### src/rtl/mc_control_pkg.sv
// Shared definitions for the TSC multi-cycle control slice: ISA opcode and
// function codes, FSM state encoding, datapath mux select encodings and the
// instruction-class flags produced by mc_decode.
// Optional feature macro: DMA_GRANT_EN (adds the BG bus-grant state).
package mc_control_pkg;

  localparam int WORD_SIZE = 16;

  // Opcodes (IR[15:12])
  localparam logic [3:0] BNE_OP = 4'd0;
  localparam logic [3:0] BEQ_OP = 4'd1;
  localparam logic [3:0] BGZ_OP = 4'd2;
  localparam logic [3:0] BLZ_OP = 4'd3;
  localparam logic [3:0] ADI_OP = 4'd4;
  localparam logic [3:0] ORI_OP = 4'd5;
  localparam logic [3:0] LHI_OP = 4'd6;
  localparam logic [3:0] LWD_OP = 4'd7;
  localparam logic [3:0] SWD_OP = 4'd8;
  localparam logic [3:0] JMP_OP = 4'd9;
  localparam logic [3:0] JAL_OP = 4'd10;
  localparam logic [3:0] ALU_OP = 4'd15;

  // Function codes (IR[5:0]) under ALU_OP
  localparam logic [5:0] FUNC_ADD = 6'd0;
  localparam logic [5:0] FUNC_SUB = 6'd1;
  localparam logic [5:0] FUNC_AND = 6'd2;
  localparam logic [5:0] FUNC_ORR = 6'd3;
  localparam logic [5:0] FUNC_NOT = 6'd4;
  localparam logic [5:0] FUNC_TCP = 6'd5;
  localparam logic [5:0] FUNC_SHL = 6'd6;
  localparam logic [5:0] FUNC_SHR = 6'd7;
  localparam logic [5:0] FUNC_JPR = 6'd25;
  localparam logic [5:0] FUNC_JRL = 6'd26;
  localparam logic [5:0] FUNC_WWD = 6'd28;
  localparam logic [5:0] FUNC_HLT = 6'd29;

  typedef enum logic [2:0] {
    ST_IF   = 3'd0,
    ST_ID   = 3'd1,
    ST_EX   = 3'd2,
    ST_MEM  = 3'd3,
    ST_WB   = 3'd4,
    ST_HALT = 3'd5
`ifdef DMA_GRANT_EN
    ,
    ST_BG   = 3'd6
`endif
  } state_t;

  typedef enum logic [1:0] {
    PC_SRC_ALU    = 2'd0,
    PC_SRC_ALUOUT = 2'd1,
    PC_SRC_JUMP   = 2'd2,
    PC_SRC_RS     = 2'd3
  } pc_src_t;

  typedef enum logic {
    SRC_A_PC = 1'b0,
    SRC_A_RS = 1'b1
  } alu_src_a_t;

  typedef enum logic [1:0] {
    SRC_B_RT  = 2'd0,
    SRC_B_ONE = 2'd1,
    SRC_B_IMM = 2'd2
  } alu_src_b_t;

  typedef enum logic [1:0] {
    DST_RT = 2'd0,
    DST_RD = 2'd1,
    DST_R2 = 2'd2
  } reg_dst_t;

  typedef enum logic [1:0] {
    M2R_ALUOUT = 2'd0,
    M2R_MDR    = 2'd1,
    M2R_PC     = 2'd2
  } mem_to_reg_t;

  // At most one flag is set; all clear means an undefined encoding (NOP).
  typedef struct packed {
    logic is_rtype;
    logic is_imm;
    logic is_lwd;
    logic is_swd;
    logic is_branch;
    logic is_jmp;
    logic is_jal;
    logic is_jpr;
    logic is_jrl;
    logic is_wwd;
    logic is_hlt;
  } inst_class_t;

endpackage

### src/rtl/mc_decode.sv
// Combinational opcode/func_code to instruction-class decode for mc_control.
module mc_decode
  import mc_control_pkg::*;
(
  input  logic [3:0]  opcode,
  input  logic [5:0]  func_code,
  output inst_class_t cls
);

  // Map the current IR fields onto one instruction-class flag
  always_comb begin
    cls = '0;
    case (opcode)
      BNE_OP, BEQ_OP, BGZ_OP, BLZ_OP: cls.is_branch = 1'b1;
      ADI_OP, ORI_OP, LHI_OP:         cls.is_imm    = 1'b1;
      LWD_OP:                         cls.is_lwd    = 1'b1;
      SWD_OP:                         cls.is_swd    = 1'b1;
      JMP_OP:                         cls.is_jmp    = 1'b1;
      JAL_OP:                         cls.is_jal    = 1'b1;
      ALU_OP: begin
        case (func_code)
          FUNC_ADD, FUNC_SUB, FUNC_AND, FUNC_ORR,
          FUNC_NOT, FUNC_TCP, FUNC_SHL, FUNC_SHR: cls.is_rtype = 1'b1;
          FUNC_JPR:                               cls.is_jpr   = 1'b1;
          FUNC_JRL:                               cls.is_jrl   = 1'b1;
          FUNC_WWD:                               cls.is_wwd   = 1'b1;
          FUNC_HLT:                               cls.is_hlt   = 1'b1;
          default:                                ;
        endcase
      end
      default: ;
    endcase
  end

endmodule

### src/rtl/mc_control.sv
// Multi-cycle control FSM for the 16-bit TSC core. Sequences the shared ALU
// through IF/ID/EX/MEM/WB, drives datapath muxes/enables and handshakes with
// unified memory via mem_req/mem_ack. Counts retired instructions.
// Optional feature macro: DMA_GRANT_EN adds dma_req/dma_grant and a BG state
// that defers new memory accesses while DMA owns the bus.
module mc_control
  import mc_control_pkg::*;
#(
  parameter int CNT_WIDTH = 16
) (
  input  logic                 clk,
  input  logic                 Reset_N,
  input  logic [3:0]           opcode,
  input  logic [5:0]           func_code,
  input  logic                 bcond,
  input  logic                 mem_ack,
  output logic                 mem_req,
  output logic                 mem_write,
  output logic                 i_or_d,
  output logic                 ir_write,
  output logic                 pc_write,
  output logic [1:0]           pc_src,
  output logic                 alu_src_a,
  output logic [1:0]           alu_src_b,
  output logic [3:0]           alu_opcode,
  output logic [5:0]           alu_func,
  output logic                 reg_write,
  output logic [1:0]           reg_dst,
  output logic [1:0]           mem_to_reg,
  output logic                 wwd_valid,
  output logic                 is_halted,
`ifdef DMA_GRANT_EN
  input  logic                 dma_req,
  output logic                 dma_grant,
`endif
  output logic [CNT_WIDTH-1:0] num_inst
);

  state_t      state;
  state_t      nxt;
  state_t      nxt_fsm;
  logic        count;
  inst_class_t cls;
`ifdef DMA_GRANT_EN
  state_t      pend_state;
`endif

  mc_decode u_decode (
    .opcode    (opcode),
    .func_code (func_code),
    .cls       (cls)
  );

  // State register and retired-instruction counter; reset wins over a count
  always_ff @(posedge clk) begin
    // NOTE: sequential state uses non-blocking (<=) so every flop samples pre-edge values.
    if (!Reset_N) begin
      state    <= ST_IF;
      num_inst <= '0;
    end else begin
      state    <= nxt;
      num_inst <= num_inst + CNT_WIDTH'(count);
    end
  end

`ifdef DMA_GRANT_EN
  // Remember which access was deferred so BG can resume it
  always_ff @(posedge clk) begin
    if (!Reset_N) begin
      pend_state <= ST_IF;
    end else if (nxt == ST_BG && state != ST_BG) begin
      pend_state <= nxt_fsm;
    end
  end
`endif

  // Next-state and Moore outputs; EX branch pc_write and IF latch enables follow inputs
  always_comb begin
    // NOTE: every output gets a default first, so no path through the case can infer a latch.
    nxt_fsm    = state;
    nxt        = state;
    count      = 1'b0;
    mem_req    = 1'b0;
    mem_write  = 1'b0;
    i_or_d     = 1'b0;
    ir_write   = 1'b0;
    pc_write   = 1'b0;
    pc_src     = PC_SRC_ALU;
    alu_src_a  = SRC_A_PC;
    alu_src_b  = SRC_B_RT;
    alu_opcode = 4'd0;
    alu_func   = 6'd0;
    reg_write  = 1'b0;
    reg_dst    = DST_RT;
    mem_to_reg = M2R_ALUOUT;
    wwd_valid  = 1'b0;
    is_halted  = 1'b0;
`ifdef DMA_GRANT_EN
    dma_grant  = 1'b0;
`endif

    case (state)
      ST_IF: begin
        mem_req    = 1'b1;
        alu_opcode = ADI_OP;
        alu_src_b  = SRC_B_ONE;
        if (mem_ack) begin
          ir_write = 1'b1;
          pc_write = 1'b1;
          nxt_fsm  = ST_ID;
        end
      end

      ST_ID: begin
        // PC+imm is latched into ALUOut as the branch target for EX
        alu_opcode = ADI_OP;
        alu_src_b  = SRC_B_IMM;
        nxt_fsm    = ST_EX;
        if (cls.is_jmp || cls.is_jal) begin
          pc_write = 1'b1;
          pc_src   = PC_SRC_JUMP;
          count    = 1'b1;
          nxt_fsm  = ST_IF;
          if (cls.is_jal) begin
            reg_write  = 1'b1;
            reg_dst    = DST_R2;
            mem_to_reg = M2R_PC;
          end
        end
      end

      ST_EX: begin
        alu_opcode = opcode;
        alu_func   = func_code;
        alu_src_a  = SRC_A_RS;
        if (cls.is_imm || cls.is_lwd || cls.is_swd) begin
          alu_src_b = SRC_B_IMM;
        end
        if (cls.is_branch) begin
          pc_write = bcond;
          pc_src   = PC_SRC_ALUOUT;
          count    = 1'b1;
          nxt_fsm  = ST_IF;
        end else if (cls.is_jpr || cls.is_jrl) begin
          pc_write = 1'b1;
          pc_src   = PC_SRC_RS;
          count    = 1'b1;
          nxt_fsm  = ST_IF;
          if (cls.is_jrl) begin
            reg_write  = 1'b1;
            reg_dst    = DST_R2;
            mem_to_reg = M2R_PC;
          end
        end else if (cls.is_wwd) begin
          wwd_valid = 1'b1;
          count     = 1'b1;
          nxt_fsm   = ST_IF;
        end else if (cls.is_hlt) begin
          count   = 1'b1;
          nxt_fsm = ST_HALT;
        end else if (cls.is_lwd || cls.is_swd) begin
          nxt_fsm = ST_MEM;
        end else if (cls.is_rtype || cls.is_imm) begin
          nxt_fsm = ST_WB;
        end else begin
          // Undefined encoding retires as a NOP
          count   = 1'b1;
          nxt_fsm = ST_IF;
        end
      end

      ST_MEM: begin
        mem_req   = 1'b1;
        i_or_d    = 1'b1;
        mem_write = cls.is_swd;
        if (mem_ack) begin
          if (cls.is_swd) begin
            count   = 1'b1;
            nxt_fsm = ST_IF;
          end else begin
            nxt_fsm = ST_WB;
          end
        end
      end

      ST_WB: begin
        reg_write  = 1'b1;
        reg_dst    = (opcode == ALU_OP) ? DST_RD : DST_RT;
        mem_to_reg = cls.is_lwd ? M2R_MDR : M2R_ALUOUT;
        count      = 1'b1;
        nxt_fsm    = ST_IF;
      end

      ST_HALT: begin
        is_halted = 1'b1;
        nxt_fsm   = ST_HALT;
      end

`ifdef DMA_GRANT_EN
      ST_BG: begin
        dma_grant = 1'b1;
        nxt_fsm   = dma_req ? ST_BG : pend_state;
      end
`endif

      default: nxt_fsm = ST_IF;
    endcase

    nxt = nxt_fsm;

`ifdef DMA_GRANT_EN
    // Entering IF or MEM starts a new access; park in BG instead while DMA asks for the bus
    if (dma_req && state != ST_BG &&
        ((nxt_fsm == ST_IF && state != ST_IF) || (nxt_fsm == ST_MEM && state != ST_MEM))) begin
      nxt = ST_BG;
    end
`endif

    // A reset cycle abandons the current step: no architectural writes
    if (!Reset_N) begin
      ir_write  = 1'b0;
      pc_write  = 1'b0;
      reg_write = 1'b0;
      wwd_valid = 1'b0;
      count     = 1'b0;
    end
  end

endmodule

### config.mk
export PLATFORM = asap7
export DESIGN_NAME = mc_control
export DESIGN_NICKNAME = d
export VERILOG_FILES = /design/src/rtl/mc_control_pkg.sv /design/src/rtl/mc_decode.sv /design/src/rtl/mc_control.sv
export SDC_FILE = /design/constraint.sdc
export NUM_CORES = 1
export LEC_CHECK = 0
export BUFFER_PORTS_ARGS = -buffer_cell BUFx2_ASAP7_75t_R
export CAP_MARGIN = 40
export CELL_PAD_IN_SITES_DETAIL_PLACEMENT = 0
export CELL_PAD_IN_SITES_GLOBAL_PLACEMENT = 2
export CORE_MARGIN = 2.5
export CORE_UTILIZATION = 33
export CORNER = BC
export CTS_CLUSTER_DIAMETER = 15
export DETAILED_ROUTE_END_ITERATION = 7
export PLACE_DENSITY_LB_ADDON = 0.15
export SLEW_MARGIN = 40
export SYNTH_ARGS = -nofsm -noshare
export SYNTH_HDL_FRONTEND = slang
export SYNTH_SLANG_ARGS = --single-unit
### constraint.sdc
# times in ps, capacitances in fF
create_clock -name clk -period 370 [get_ports clk]
set_input_delay 55.5 -clock clk [delete_from_list [all_inputs] [get_ports clk]]
set_output_delay 55.5 -clock clk [all_outputs]
set_load 1 [all_outputs]
==> qor.csv, run 1 <==
metric,value,unit
P_leak,17.5,nW
synthesized area per cell,0.114,um^2
grt total ovfl,0,
VDD IR max,1.10,mV
status,"complete, no violations",
row cnt,29,
register bit total from synthesis,19,
Max Fclk,3160,MHz
starting density of the core,0.343,
Antenna Nets Post-Route,0,
register area share after synthesis,0.257,
Final Hold Violating Endpoints,0,
WL M3,243,um
DR vias/cell,5.71,
Die Y-Extent,13.1,um
worst-path maximum fanout,15,
vias in the first global route,1678,
CP Buf/Inv Count,3,
clock sink count,19,
max incr delay on CP,48,ps
clock latency on the worst-skew pair,35,ps
residual DRC count,0,
clock share of power,0.331,
critical-path cell list,"INVx1, OR3x1, INVx1, AND2x2, AND3x1, AO21x1, OA21x2, BUFx2",
Routed M2 length,172,um
Area Overhead vs Synth,22.8,%
Final setup viols,0,
CTS tree,built,
RSZ-0062 raised after global routing,no,
Syn. warnings,1,
Place WS,86.9,ps
sw frac,0.265,
CP required,315,ps
fin crit period,317,ps
Worst-Margin Slew,71.9,ps
Die Area,171,um^2
Netlist Area Pre-Place,21.6,um^2
H-Tree Depth,1,
DRT Pass-1 Iters,3,
arrival time worst endpoint,261,ps
Worst-path clk slew,26,ps
CP endpoint kind,output pin,
Rel. slew slack,0.775,
post-CTS setup buffer count,0,
critical path class,register to output pin,
TritonCTS buffer count,3,
slack of the critical path,53.1,ps
DR WL/cell,1.82,um
MaxCap Viol Count,0,
Reg2Reg Depth,6,
slowest CP cell,DFFHQNx1,
Final Slew Violations,0,
Comb pwr share,0.192,
first-pass GRT wire length,830,um
worst hold slack,48.0,ps
"CP delay by family, top",simple AND/OR/NAND/NOR gates,
Detailed Place HPWL,452,um
Worst Skew,3.05,ps
Cells on Worst Hold Path,4,
Core Area,63.0,um^2
antenna cells,0,
RePlAce Congestion,0.510,
setup_tns,0,ps
share of power burned in registers,0.477,
Critical Path Most Common Cell,INVx1,
Syn Inst Count,189,
input/output buffers,56,
HP Class,input pin to register,
post-cts resize count,0,
Worst setup SP type,register,
syn_nets,203,
Clock Tree Buf Depth,2,
initial drt markers,25,
sw power,0.0000438,W
Vias,1684,
total track usage,0.0380,
cts hold-fix bufs,0,
Worst path depth,8,
largest net degree at the start of global routing,26,
WL final,536,um
FF-to-FF setup slack,146,ps
Int Pwr,0.000122,W
PwrDens,6240,nW/um^2
die width,13.1,um
count of cell types in the netlist,30,
DR WL M4,90,um
share of cells above drive strength 1,0.439,
CTS root buffer,BUFx2,
fin crit share,0.857,
Boundary Pins,57,
Final #Nets,252,
==> Yosys cell counts <==
library cell / number / area (um^2)
AND4x2: 1 / 0.117
AO22x1: 1 / 0.131
OR5x1: 2 / 0.233
AO21x2: 1 / 0.102
OA21x2: 3 / 0.306
AO21x1: 19 / 1.66
BUFx3: 1 / 0.0875
AND2x2: 25 / 2.19
OA211x2: 4 / 0.467
AND3x1: 12 / 1.05
OR2x2: 6 / 0.525
BUFx6f: 6 / 0.875
DFFHQNx1: 19 / 5.54
OAI21x1: 6 / 0.700
OR4x2: 1 / 0.117
AND5x2: 1 / 0.292
AND4x1: 5 / 0.510
NAND3x1: 1 / 0.160
NAND2x1: 6 / 0.525
OR4x1: 5 / 0.510
NOR2x1: 2 / 0.175
BUFx2: 6 / 0.437
XNOR2x1: 10 / 1.75
AO221x1: 1 / 0.146
INVx1: 31 / 1.36
AOI211x1: 2 / 0.350
OR3x1: 7 / 0.612
AND2x4: 1 / 0.146
AND5x1: 3 / 0.350
XOR2x1: 1 / 0.175
==> worst register-to-register path: stages, from the launching register on <==
cell      delay [ps]
DFFHQNx1          48
INVx1             19
OR3x1             30
OR4x2             45
AO21x2            41
OAI21x1           15
OA211x2           21
==> state kept, by name (all words and copies together), names as in the netlist <==
| register | flops |
|---|---|
| num_inst | 16 |
| state | 3 |
==> logic make-up after synthesis <==
logic type | Yosys count | share of synthesized area
AOI/OAI and AO/OA | 37 | 0.179
xor gates and xnor gates | 11 | 0.0891
buffers and inverters | 44 | 0.128
DFF | 19 | 0.257
and+or+nand+nor | 78 | 0.348
==> routing by layer <==
layer | up-vias | share of wire | global-route usage
M1 | 708 | - | -
M2 | 862 | 0.32 | 0.0621
M3 | 87 | 0.45 | 0.0749
M4 | 27 | 0.17 | 0.0345
M5 | 0 | 0.054 | 0.0156
M6 | 0 | 0 | 0
M7 | - | 0 | 0
==> area by class of cell <==
cell class,count,area (um^2)
multi-input combinational,126,13.3
inverter,31,1.36
fill,359,36.5
sequential,19,5.54
tap,58,1.69
timing repair buffer,57,4.17
clock buffer,4,0.452
==> stage by stage <==
| step | std cells | area [um^2] | power (W) | util |
|---|---|---|---|---|
| global placement | 291 | 26.1 | 0.000115 | 0.414 |
| CTS | 295 | 26.5 | 0.000167 | 0.421 |
| finish | 295 | 26.5 | 0.000165 | 0.421 |
| global route | 295 | 26.5 | 0.000171 | 0.421 |
| floorplan | 189 | 21.6 | 0.000107 | - |
| detailed placement | 291 | 26.1 | 0.000114 | 0.414 |
==> power by group through the flow <==
stage / Combinational, W / Sequential [W] / Clock, W
3_3_place_gp: 0.0000326 / 0.0000820 / 0
4_1_cts: 0.0000324 / 0.0000789 / 0.0000556
2_1_floorplan: 0.0000246 / 0.0000819 / 0
5_1_grt: 0.0000339 / 0.0000790 / 0.0000579
3_5_place_dp: 0.0000323 / 0.0000820 / 0
6_report: 0.0000318 / 0.0000789 / 0.0000548
==> layout by cell type (no fill, tap or decap), drive strengths merged <==
master,Yosys,routed
BUF,13,61
INV,31,31
AND2,26,26
AO21,20,20
DFFHQN,19,19
AND3,12,12
XNOR2,10,10
OR3,7,7
OR2,6,6
NAND2,6,6
OAI21,6,6
AND4,6,6
OR4,6,6
OA211,4,4
AND5,4,4
OA21,3,3
NOR2,2,2
AOI211,2,2
OR5,2,2
XOR2,1,1
AO221,1,1
NAND3,1,1
AO22,1,1
==> worst paths after layout <==
kind	start	end
max reg2reg	state[0]	num_inst[2]
min	mem_ack	state[2]
max	state[0]	reg_write
min reg2reg	num_inst[6]	num_inst[6]
No activity file was read; power rests on OpenSTA's default activity.
==> run 2: changes to the inputs <==
Settings changed: SYNTH_HIERARCHICAL set to 1, SYNTH_MINIMUM_KEEP_SIZE set to 0.
==> run 2 against run 1 <==
Routed wire length grew 12%. Core utilization shrank 0.27 points. Combinational power grew 5%. Clock power is essentially flat. Sequential share of layout area shrank 1.1 points. Register-to-register slack lost 65 ps. Final area grew 5.6%. Sequential cell count is the same. Clock skew grew 0.14 ps. Critical path type unchanged. Largest cell class unchanged.
==> qor.csv, run 2 <==
metric,value,unit
status,"complete, no violations",
Area Overhead vs Synth,22.0,%
vias in the first global route,1901,
most frequent cell after synthesis,INVx1,
Clock Tree Buf Depth,2,
starting density of the core,0.343,
count of cell types in the netlist,32,
sw power,0.0000450,W
slowest CP cell,DFFHQNx1,
synthesized area per cell,0.111,um^2
CP Buf/Inv Count,2,
antenna cells,0,
Comb pwr share,0.199,
area of the multi-input gates,14.6,um^2
gr busiest metal,M2,
setup_tns,0,ps
HP Class,register to register,
grt M4 use,0.0302,
max incr delay on CP,65,ps
Yosys top cell by area,DFFHQNx1,
Place WS,69.7,ps
most frequent cells in the layout,"59 x BUFx2, 33 x INVx1, 23 x AND2x2",
post-cts resize count,0,
Core Area,66.9,um^2
largest net degree at the start of global routing,30,
TritonCTS buffer count,3,
Reg area,5.54,um^2
H-Tree Depth,1,
Synth Flop Type,DFFHQNx1,
Max Fclk,3300,MHz
Netlist Area Pre-Place,22.9,um^2
Top reg by flops,num_inst,
share of cells above drive strength 1,0.463,
"CP delay by family, top",simple AND/OR/NAND/NOR gates,
DR WL/cell,1.90,um
Worst setup SP type,register,
"commonest non-fill, non-tap cell in the layout",BUFx2,
max reg flops,16,
Antenna Nets Post-Route,0,
total track usage,0.0401,
RePlAce Congestion,0.527,
Boundary Pins,57,
syn_nets,221,
sw frac,0.268,
register bit total from synthesis,19,
CP required,315,ps
input/output buffers,56,
Die Area,178,um^2
P_leak,18.6,nW
Final setup viols,0,
grt total ovfl,0,
critical path class,register to output pin,
worst-path maximum fanout,15,
Rel. slew slack,0.687,
Final #Nets,270,
cts hold-fix bufs,0,
Int Pwr,0.000123,W
Worst-path clk slew,26,ps
slack of the critical path,67.1,ps
fin crit share,0.819,
ys async rst share,0,
CTS tree,built,
Detailed Place HPWL,492,um
WL final,599,um
Die Y-Extent,13.3,um
Vias,1962,
PwrDens,6000,nW/um^2
most instantiated cells after synthesis,"33 x INVx1, 23 x AND2x2, 19 x DFFHQNx1",
arrival time worst endpoint,247,ps
VDD IR max,1.55,mV
Critical Path Most Common Cell,OA21x2,
residual DRC count,0,
clock share of power,0.325,
initial drt markers,67,
final instance area,28.0,um^2
fin crit period,303,ps
clock latency on the worst-skew pair,34,ps
clock sink count,19,
largest registers,"num_inst x16, state x3",
die width,13.3,um
DRT Pass-1 Iters,3,
top cell type's share of synthesized area,0.242,
Worst Skew,3.19,ps
row cnt,30,
post-CTS setup buffer count,0,
Syn Inst Count,207,
fill count,397,
register area share after synthesis,0.242,
"top cells by area, synth","DFFHQNx1 24%, AND2x2 8.8%, INVx1 6.3%",
GRT M2 Usage,0.0803,
GRT M3 Usage,0.0753,
CTS root buffer,BUFx2,
CP endpoint kind,output pin,
Syn. warnings,33,
DR vias/cell,6.23,
RSZ-0062 raised after global routing,no,
share of power burned in registers,0.476,
Worst-Margin Slew,100,ps
first-pass GRT wire length,958,um
critical-path cell list,"INVx1, AND3x1, AND2x2, OA21x2, OA21x2, BUFx2",
Final Hold Violating Endpoints,0,
MaxCap Viol Count,0,
Final Slew Violations,0,
Area after DPL,27.5,um^2
-- run 2: cell count changes in the layout (fill, tap and decap cells not counted), sizes merged, moves of 4 or more --
| cell | change |
|---|---|
| OAI21 | +6 |
| XNOR2 | -9 |
| NOR3 | +4 |
| AND3 | +4 |
| OR3 | +9 |
| OA211 | +5 |
| OA21 | +8 |
| AO21 | -15 |
-- run 2: metrics by stage --
stage          total power, W  cells   util  hold WS [ps]
2_1_floorplan        0.000107    207      -          40.4
3_3_place_gp         0.000117    311  0.411          42.6
3_5_place_dp         0.000117    311  0.411          43.3
4_1_cts              0.000169    315  0.418          44.2
5_1_grt              0.000172    315  0.418          45.6
6_report             0.000168    315  0.418          43.9
-- run 2: power groups by stage --
stage	clock [W]	sequential [W]	combinational, W
2_1_floorplan	0	0.0000815	0.0000253
3_3_place_gp	0	0.0000831	0.0000338
3_5_place_dp	0	0.0000831	0.0000337
4_1_cts	0.0000556	0.0000799	0.0000338
5_1_grt	0.0000566	0.0000801	0.0000355
6_report	0.0000545	0.0000799	0.0000333
-- run 2: layout make-up --
| type | instances | share of cell area |
|---|---|---|
| multi-input cells | 142 | 0.523 |
| flip-flops and latches | 19 | 0.198 |
| repair buffers | 56 | 0.146 |
| well taps | 60 | 0.0625 |
| inverters | 34 | 0.0547 |
| clock buffers | 4 | 0.0162 |
-- run 2: metal layers --
layer,share of wire,wire (um)
M2,0.39,231
M3,0.44,264
M4,0.12,72
M5,0.052,31
M6,0,0
M7,0,0
-- run 2: worst register-to-register path, delay by kind of cell, from the launching register on --
| family | cells | stage delay [ps] |
|---|---|---|
| AO/OA/AOI/OAI | 3 | 101 |
| AND/OR/NAND/NOR | 2 | 86 |
| flip-flops | 1 | 67 |
| buffers and inverters | 1 | 27 |
-- run 2: final timing paths --
path / startpoint / end / slack (ps) / cells past startpoint
worst min-delay path: num_inst[10] / num_inst[10] / 44 / 1
worst max-delay path: state[1] / pc_write / 67 / 6
worst min register to register: num_inst[10] / num_inst[10] / 44 / 1
worst max register to register: state[1] / num_inst[6] / 82 / 6
-- run 2: cell families (layout without fill, tap and decap cells) --
| kind of cell | Yosys count | after routing | share of synthesized area |
|---|---|---|---|
| AO/OA/AOI/OAI | 45 | 45 | 0.220 |
| flip-flops | 19 | 19 | 0.242 |
| buffers and inverters | 46 | 94 | 0.121 |
| XOR/XNOR | 1 | 1 | 0.00699 |
| AND/OR/NAND/NOR | 96 | 96 | 0.411 |
